**src/rtl/rbcp_pkg.sv**
```systemverilog
// Shared constants for the RBCP register responder: bus widths, register map
// offsets and the supported ack-latency range.
package rbcp_pkg;

  localparam int RBCP_DW = 8;
  localparam int RBCP_AW = 32;

  localparam int ACK_LAT_MIN = 1;
  localparam int ACK_LAT_MAX = 4;

  localparam logic [7:0] OFS_ID      = 8'h00;
  localparam logic [7:0] OFS_SCRATCH = 8'h01;
  localparam logic [7:0] OFS_CTRL    = 8'h02;
  localparam logic [7:0] OFS_ERR     = 8'h03;
  localparam logic [7:0] OFS_RW_BASE = 8'h10;
  localparam logic [7:0] OFS_RO_BASE = 8'h40;

endpackage

```
**src/rtl/rbcp_reg_slave_if.sv**
```systemverilog
// SiTCP RBCP initiator-to-responder bus. The initiator (SiTCP) drives the
// strobes and address; the responder drives ack and read data.
interface rbcp_reg_slave_if;
  import rbcp_pkg::*;

  logic               rbcp_act;
  logic [RBCP_AW-1:0] rbcp_addr;
  logic [RBCP_DW-1:0] rbcp_wd;
  logic               rbcp_we;
  logic               rbcp_re;
  logic               rbcp_ack;
  logic [RBCP_DW-1:0] rbcp_rd;

  modport master (
    output rbcp_act, rbcp_addr, rbcp_wd, rbcp_we, rbcp_re,
    input  rbcp_ack, rbcp_rd
  );

  modport slave (
    input  rbcp_act, rbcp_addr, rbcp_wd, rbcp_we, rbcp_re,
    output rbcp_ack, rbcp_rd
  );

endinterface

```
**src/rtl/rbcp_ack_pipe.sv**
```systemverilog
// Delays the accepted-access valid bit and its read byte by DEPTH cycles.
// Flush drops everything in flight; pending covers acceptance through ack.
module rbcp_ack_pipe
  import rbcp_pkg::*;
#(
  parameter int DEPTH = 1
) (
  input  logic               clk,
  input  logic               rst_n,
  input  logic               flush,
  input  logic               in_valid,
  input  logic [RBCP_DW-1:0] in_data,
  output logic               ack,
  output logic [RBCP_DW-1:0] rd,
  output logic               pending
);

  localparam int D = (DEPTH < ACK_LAT_MIN) ? ACK_LAT_MIN :
                     (DEPTH > ACK_LAT_MAX) ? ACK_LAT_MAX : DEPTH;

  logic [D-1:0]       vld;
  logic [RBCP_DW-1:0] dat [D];

  // Data is zeroed whenever its slot is empty so rd reads 0x00 outside ack.
  always_ff @(posedge clk or negedge rst_n) begin
    if (!rst_n) begin
      vld <= '0;
      for (int i = 0; i < D; i++) dat[i] <= '0;
    end else if (flush) begin
      vld <= '0;
      for (int i = 0; i < D; i++) dat[i] <= '0;
    end else begin
      vld[0] <= in_valid;
      dat[0] <= in_valid ? in_data : '0;
      for (int i = 1; i < D; i++) begin
        vld[i] <= vld[i-1];
        dat[i] <= dat[i-1];
      end
    end
  end

  assign ack     = vld[D-1];
  assign rd      = dat[D-1];
  assign pending = |vld;

endmodule

```
**src/rtl/rbcp_reg_slave.sv**
```systemverilog
// RBCP responder: decodes a 256-byte window at BASE_ADDR into ID, scratch,
// control pulses, error flag, RW config bytes and RO status bytes.
module rbcp_reg_slave
  import rbcp_pkg::*;
#(
  parameter logic [RBCP_AW-1:0] BASE_ADDR   = 32'h0000_0000,
  parameter int                 NUM_RW      = 8,
  parameter int                 NUM_RO      = 4,
  parameter int                 ACK_LATENCY = 1,
  parameter logic [RBCP_DW-1:0] ID_VALUE    = 8'hA5
) (
  input  logic                  clk,
  input  logic                  rst_n,
  rbcp_reg_slave_if.slave       bus,
  output logic [8*NUM_RW-1:0]   reg_out,
  input  logic [8*NUM_RO-1:0]   status_in,
  output logic [RBCP_DW-1:0]    ctrl_pulse,
  output logic                  access_err
);

  logic [RBCP_AW:0]   diff;
  logic [7:0]         ofs;
  logic               hit;
  logic               strobe;
  logic               pending;
  logic               accept;
  logic               wr_acc;
  logic [RBCP_DW-1:0] scratch;
  logic [RBCP_DW-1:0] rd_data;

  // The extra MSB is the borrow: an address below BASE_ADDR can never hit.
  assign diff   = {1'b0, bus.rbcp_addr} - {1'b0, BASE_ADDR};
  assign hit    = (diff[RBCP_AW:8] == '0);
  assign ofs    = diff[7:0];
  assign strobe = bus.rbcp_act & (bus.rbcp_we | bus.rbcp_re);
  assign accept = strobe & hit & ~pending;
  assign wr_acc = accept & bus.rbcp_we;

  always_comb begin
    rd_data = '0;
    if (!bus.rbcp_we) begin
      case (ofs)
        OFS_ID:      rd_data = ID_VALUE;
        OFS_SCRATCH: rd_data = scratch;
        OFS_ERR:     rd_data = {7'b0, access_err};
        default:     rd_data = '0;
      endcase
      for (int i = 0; i < NUM_RW; i++)
        if (ofs == OFS_RW_BASE + 8'(i)) rd_data = reg_out[8*i +: 8];
      for (int j = 0; j < NUM_RO; j++)
        if (ofs == OFS_RO_BASE + 8'(j)) rd_data = status_in[8*j +: 8];
    end
  end

  always_ff @(posedge clk or negedge rst_n) begin
    if (!rst_n) begin
      scratch    <= '0;
      ctrl_pulse <= '0;
      reg_out    <= '0;
      access_err <= 1'b0;
    end else begin
      ctrl_pulse <= '0;
      if (wr_acc) begin
        if (ofs == OFS_SCRATCH) scratch    <= bus.rbcp_wd;
        if (ofs == OFS_CTRL)    ctrl_pulse <= bus.rbcp_wd;
        for (int i = 0; i < NUM_RW; i++)
          if (ofs == OFS_RW_BASE + 8'(i)) reg_out[8*i +: 8] <= bus.rbcp_wd;
      end
      // Set and clear cannot coincide: clearing needs an accept, setting needs pending.
      if (strobe && pending)
        access_err <= 1'b1;
      else if (wr_acc && ofs == OFS_ERR)
        access_err <= 1'b0;
    end
  end

  rbcp_ack_pipe #(.DEPTH(ACK_LATENCY)) u_ack_pipe (
    .clk      (clk),
    .rst_n    (rst_n),
    .flush    (pending & ~bus.rbcp_act),
    .in_valid (accept),
    .in_data  (rd_data),
    .ack      (bus.rbcp_ack),
    .rd       (bus.rbcp_rd),
    .pending  (pending)
  );

endmodule

```
**src/flat_wrapper.sv**
```systemverilog
// flat-port wrapper written by rule: the top's interface ports become plain ports
module rbcp_reg_slave_flat import rbcp_pkg::*;
#(
  parameter logic [RBCP_AW-1:0] BASE_ADDR   = 32'h0000_0000,
  parameter int                 NUM_RW      = 8,
  parameter int                 NUM_RO      = 4,
  parameter int                 ACK_LATENCY = 1,
  parameter logic [RBCP_DW-1:0] ID_VALUE    = 8'hA5
)
  (clk, rst_n, reg_out, status_in, ctrl_pulse, access_err, bus_rbcp_act, bus_rbcp_addr, bus_rbcp_wd, bus_rbcp_we, bus_rbcp_re, bus_rbcp_ack, bus_rbcp_rd);
  rbcp_reg_slave_if bus_i ();
  input  logic clk;
  input  logic rst_n;
  output logic [8*NUM_RW-1:0] reg_out;
  input  logic [8*NUM_RO-1:0] status_in;
  output logic [RBCP_DW-1:0] ctrl_pulse;
  output logic access_err;
  input wire logic [$bits(bus_i.rbcp_act)-1:0] bus_rbcp_act;
  input wire logic [$bits(bus_i.rbcp_addr)-1:0] bus_rbcp_addr;
  input wire logic [$bits(bus_i.rbcp_wd)-1:0] bus_rbcp_wd;
  input wire logic [$bits(bus_i.rbcp_we)-1:0] bus_rbcp_we;
  input wire logic [$bits(bus_i.rbcp_re)-1:0] bus_rbcp_re;
  output wire logic [$bits(bus_i.rbcp_ack)-1:0] bus_rbcp_ack;
  output wire logic [$bits(bus_i.rbcp_rd)-1:0] bus_rbcp_rd;
  assign bus_i.rbcp_act = bus_rbcp_act;
  assign bus_i.rbcp_addr = bus_rbcp_addr;
  assign bus_i.rbcp_wd = bus_rbcp_wd;
  assign bus_i.rbcp_we = bus_rbcp_we;
  assign bus_i.rbcp_re = bus_rbcp_re;
  assign bus_rbcp_ack = bus_i.rbcp_ack;
  assign bus_rbcp_rd = bus_i.rbcp_rd;
  rbcp_reg_slave #(.BASE_ADDR(BASE_ADDR), .NUM_RW(NUM_RW), .NUM_RO(NUM_RO), .ACK_LATENCY(ACK_LATENCY), .ID_VALUE(ID_VALUE)) u_core (.clk(clk), .rst_n(rst_n), .bus(bus_i), .reg_out(reg_out), .status_in(status_in), .ctrl_pulse(ctrl_pulse), .access_err(access_err));
endmodule
```
**config.mk**
```make
export PLATFORM = asap7
export DESIGN_NAME = rbcp_reg_slave_flat
export DESIGN_NICKNAME = d
export VERILOG_FILES = /design/src/rtl/rbcp_pkg.sv /design/src/rtl/rbcp_reg_slave_if.sv /design/src/rtl/rbcp_ack_pipe.sv /design/src/rtl/rbcp_reg_slave.sv /design/src/flat_wrapper.sv
export SDC_FILE = /design/constraint.sdc
export NUM_CORES = 1
export LEC_CHECK = 0
export BUFFER_PORTS_ARGS = -buffer_cell BUFx2_ASAP7_75t_R
export CAP_MARGIN = 20
export CORE_MARGIN = 1
export CORE_UTILIZATION = 54
export CORNER = TC
export CTS_CLUSTER_SIZE = 8
export DETAILED_ROUTE_END_ITERATION = 6
export PLACE_DENSITY = 0.81
export SYNTH_ARGS = -nofsm -noshare
export SYNTH_HDL_FRONTEND = slang
export SYNTH_SLANG_ARGS = --single-unit
```
**constraint.sdc**
```tcl
# times in ps, capacitances in fF
create_clock -name clk -period 425 [get_ports clk]
set_clock_uncertainty 10 [all_clocks]
set_input_delay 63.75 -clock clk [delete_from_list [all_inputs] [get_ports clk]]
set_output_delay 63.75 -clock clk [all_outputs]
set_load 2 [all_outputs]
```
### Word level (Yosys, flattened, before mapping)

Index checks and enable logic that the tools add are counted.

* flip-flop bits (word level): 90
* input bits: 77
* output and inout port bits: 82
* word-level logic and storage cells: 71

* eq/ne operators: 15
* multiplexer cells: 21
* bitwise gates (word level): 8
* reduce and logical (&&, ||, !) cells: 14

Operator list (count)
* $mux W8: 17
* $eq A8 B5 Y1 const B: 8
* $eq A8 B7 Y1 const B: 4
* $logic_not A25 Y1: 1
* $pmux W8 S3: 1
* $reduce_and A2 Y1: 9
* $eq A8 B2 Y1 const B: 2
* $eq A8 B1 Y1 const B: 1
* $logic_not A8 Y1: 1
* $and A1 B1 Y1: 5
* $mux W1: 3
* $logic_and A1 B1 Y1: 2
* $not A1 Y1: 2
* $reduce_bool A2 Y1: 1
* $or A1 B1 Y1: 1

### Depth between registers and ports, before layout

* depth in word-level cells: 17
* depth in mapped cells: 10
* depth with buffers taken out: 7

### Modules after synthesis

A second synthesis with hierarchy kept.

* cell total of the unflattened synthesis: 577
* area total of the unflattened synthesis: 80.627 um2

By module, submodules not included
* rbcp_reg_slave: times used 1, cells each 546, area an instance 75.597 um2, seq. area each 30.705 um2
* rbcp_ack_pipe: times used 1, cells each 31, area an instance 5.030 um2, seq. area each 3.412 um2

### Worst setup path after synthesis

No wires, ideal clock.

* path kind: input -> register
* start: in bus_rbcp_addr[23]
* end: reg u_core.reg_out[22]
* setup time: 18.8 ps
* arrival time: 359.9 ps
* data required time: 396.2 ps
* setup slack: 36.3 ps
* stages: 10
* path buffers: 3
* cells stage by stage: OR4x1 -> OR5x1 -> OR5x1 -> OR3x1 -> BUFx6f -> OR3x1 -> BUFx6f -> BUFx12f -> NAND2x1 -> OA21x2

* word-level cells in the longest chain between the ends: 5

RTL lines
* start: declaration: RTL line flat_wrapper.sv:19 `input wire logic [$bits(bus_i.rbcp_addr)-1:0] bus_rbcp_addr;`
* $logic_not A25 Y1: RTL line rbcp_reg_slave.sv:33 `assign hit = (diff[RBCP_AW:8] == '0);`
* $and A1 B1 Y1 (2 in series): RTL line rbcp_reg_slave.sv:36 `assign accept = strobe & hit & ~pending;`
* $and A1 B1 Y1: RTL line rbcp_reg_slave.sv:37 `assign wr_acc = accept & bus.rbcp_we;`
* $reduce_and A2 Y1 (no line)
* end signal: indexed assignment: RTL line rbcp_reg_slave.sv:67 `if (ofs == OFS_RW_BASE + 8'(i)) reg_out[8*i +: 8] <= bus.rbcp_wd;`
* end: declaration: RTL line rbcp_reg_slave.sv:15 `output logic [8*NUM_RW-1:0] reg_out,`

Every way passes these cells.
A chain may end at the register's enable or synchronous reset.

### Worst setup path in the final report

* start: reg u_core.u_ack_pipe.vld, in the netlist u_core.u_ack_pipe.ack
* end: reg u_core.reg_out[8]

* word-level cells in the longest chain between the ends: 4

RTL lines
* start: declaration: RTL line rbcp_ack_pipe.sv:21 `logic [D-1:0] vld;`
* start signal: indexed assignment: RTL line rbcp_ack_pipe.sv:36 `vld[i] <= vld[i-1];`
* $not A1 Y1: RTL line rbcp_reg_slave.sv:36
* $and A1 B1 Y1: RTL line rbcp_reg_slave.sv:36
* $and A1 B1 Y1: RTL line rbcp_reg_slave.sv:37
* $reduce_and A2 Y1 (no line)

Every way passes these cells.

==> impl_metrics.env <==
export IMPL_status="finished, final reports clean"
export IMPL_post_cts_setup_buffers=0
export IMPL_drt_initial_drc_count=173
export IMPL_clock_latency_ps=67
export IMPL_start_util_pct=55.0
export IMPL_setup_ws_ps=67.9
export IMPL_layout_min_cycle_time_ps=357
export IMPL_cts_made_buffers=9
export IMPL_power_uw=395
export IMPL_rr_worst_depth=8
export IMPL_nFillCells=739
export IMPL_maxCapViolations=0
export IMPL_start_kind="flip-flop"
export IMPL_finalSetupTns_ps=0
export IMPL_vias=5844
export IMPL_crit_arrival_ps=396
export IMPL_grt_setup_unrepaired="false"
export IMPL_ys_async_sr_fraction_pct=100
export IMPL_grt_pass1_wl_um=2790
export IMPL_worstPathRequired_ps=464
export IMPL_maxSlewHeadroom_pct=50.5
export IMPL_dp_hpwl_um=1380
export IMPL_core_area_um2=135
export IMPL_wirelength_m2_um=623
export IMPL_drc=0
export IMPL_place_ws_ps=18.8
export IMPL_yosysTopAreaCell="DFFASRHQNx1"
export IMPL_power_leakage_nw=82.9
export IMPL_fin_nets=840
export IMPL_ir_drop_v=0.00252
export IMPL_synth_most_common_cell="INVx1"
export IMPL_r2r_end="u_core.reg_out[8]"
export IMPL_cts_sinks=90
export IMPL_final_util_pct=67.1
export IMPL_crit_path_end_kind="flip-flop"
export IMPL_setup_violations=0
export IMPL_final_cells=854
export IMPL_totalWireLength_um=1810
export IMPL_ys_seq_elements=90
export IMPL_drive_gt1_share_pct=41.5
export IMPL_syn_avg_cell_area_um2=0.139
export IMPL_yosysTopAreaCellShare_pct=45.8
export IMPL_fin_hold_ws_ps=0.326
export IMPL_synth_ff_type="DFFASRHQNx1"
export IMPL_syn_cell_area_um2=74.4
export IMPL_cts_hold_buf=0
export IMPL_dr_wl_m3_um=819
export IMPL_tightest_slew_ps=158
export IMPL_stdcell_area_um2=90.9
export IMPL_fmax_ghz=2.80
export IMPL_critPathLaunch="u_core.u_ack_pipe.ack"
export IMPL_drt_vias_per_instance=6.84
export IMPL_drtPass1Iterations=4
export IMPL_grt_max_degree=50
export IMPL_worst_r2r_startpoint="u_core.u_ack_pipe.ack"
export IMPL_io_pins=159
export IMPL_wl_per_cell_um=2.12
export IMPL_grt_pass1_vias=5321
export IMPL_clock_path_buffers=2
export IMPL_m4_length_um=274
export IMPL_finalHoldViolations=0
export IMPL_netlist_top_cells_count="INVx1, DFFASRHQNx1, OA21x2"
export IMPL_placed_cells=838
export IMPL_htreeDepth=3
export IMPL_fp_dieW_um=13.7
export IMPL_detail_route_antenna_nets=0
export IMPL_p_per_area_mw_per_mm2=4340
export IMPL_crit_fanout=16
export IMPL_synth_distinct_cells=30
export IMPL_netlist_top_cells_area="DFFASRHQNx1, OA21x2, NAND2x1"
export IMPL_grt_total_usage_pct=11.7
export IMPL_portBuffers=158
export IMPL_seq_area_frac_synth_pct=45.8
export IMPL_fp_dieArea_um2=189
export IMPL_cts_tree="built"
export IMPL_clockRootBuffer="BUFx4"
export IMPL_crit_type="flip-flop to flip-flop"
export IMPL_slew_violations=0
export IMPL_r2r_slack_ps=68
export IMPL_areaGrowthSynthToFinish_pct=22.1
export IMPL_synthCells=534
export IMPL_diodes=0
export IMPL_clk_pin_slew_ps=29
export IMPL_gp_congestion=0.626
export IMPL_overflow=0
export IMPL_synth_warning_count=1
export IMPL_rows=43
export IMPL_dpl_cell_area_um2=89.2
export IMPL_fp_dieH_um=13.7
export IMPL_min_period_over_period_pct=84.0
export IMPL_worstHoldPathType="input port to asynchronous set/reset pin"
export IMPL_cts_resized=0
layout make-up:
cell class                 instances  area (um2)  area share [%]
tie                               90        3.94            4.33
clock buffer                      10        1.12            1.24
timing repair buffer             168        12.7            14.0
tap                               86        2.51            2.76
multi-input combinational        312        31.9            35.1
clock inverter                     6       0.598           0.658
inverter                          92        4.02            4.43
sequential                        90        34.1            37.5
report_power, final:
group | leakage, nW | switching, mW | internal [mW] | total (mW)
sequential | 17.5 | 0.000117 | 0.197 | 0.198
combinational | 63.3 | 0.0294 | 0.0185 | 0.0479
clock | 2.12 | 0.0930 | 0.0564 | 0.149
total | 82.9 | 0.123 | 0.272 | 0.395
registers in the layout, indices dropped and copies added (netlist names):
name,cells
u_core.access_err,1
u_core.ctrl_pulse,8
u_core.reg_out,64
u_core.scratch,8
u_core.u_ack_pipe.ack,1
u_core.u_ack_pipe.rd,8
worst max-delay path, cell delays in order, from the launching register on:
cell and delay [ps]:
DFFASRHQNx1 67, INVx1 15, OR5x1 38, OR4x1 42, OR3x1 54, OR3x1 41
BUFx6f 27, NAND2x1 15, OA21x2 23
metal layers:
metal  track usage [%]  part of all wire [%]  vias to the layer above
M1                   -                     -                     2132
M3                21.4                    45                      538
M4                3.43                    15                       89
M5                4.71                   5.0                        0
M7                   0                     0                        -
M2                28.6                    34                     3085
M6                   0                     0                        0
cell usage in the layout, fill, tap and decap left out, types with 10 or more instances in the layout:
cell | netlist | layout
AND2x2 | 11 | 11
AO21x1 | 25 | 25
AO221x1 | 11 | 11
BUFx2 | 20 | 157
DFFASRHQNx1 | 90 | 90
INVx1 | 92 | 92
NAND2x1 | 73 | 73
NOR2x1 | 17 | 17
OA21x2 | 90 | 90
OA22x2 | 11 | 11
OR2x2 | 10 | 10
OR3x1 | 17 | 17
TIEHIx1 | 1 | 90
how the worst max path moves through the flow:
stage / to / slack (ps) / cells after the start
floorplan: u_core.reg_out[22] / 36 / 10
global placement: u_core.reg_out[11] / 24 / 9
detailed placement: u_core.reg_out[15] / 19 / 9
CTS: u_core.reg_out[15] / 70 / 8
global route: u_core.scratch[4] / 60 / 7
finish: u_core.reg_out[8] / 68 / 8
kinds of logic (layout without fill, tap and decap cells):
logic type | after synthesis | after routing | synth area share (%)
other cells | 1 | 90 | 0.0588
buf+inv | 131 | 276 | 11.3
simple gates | 144 | 144 | 17.5
compound gates | 168 | 168 | 25.3
flops | 90 | 90 | 45.8
(Power assumes the default switching activity.)
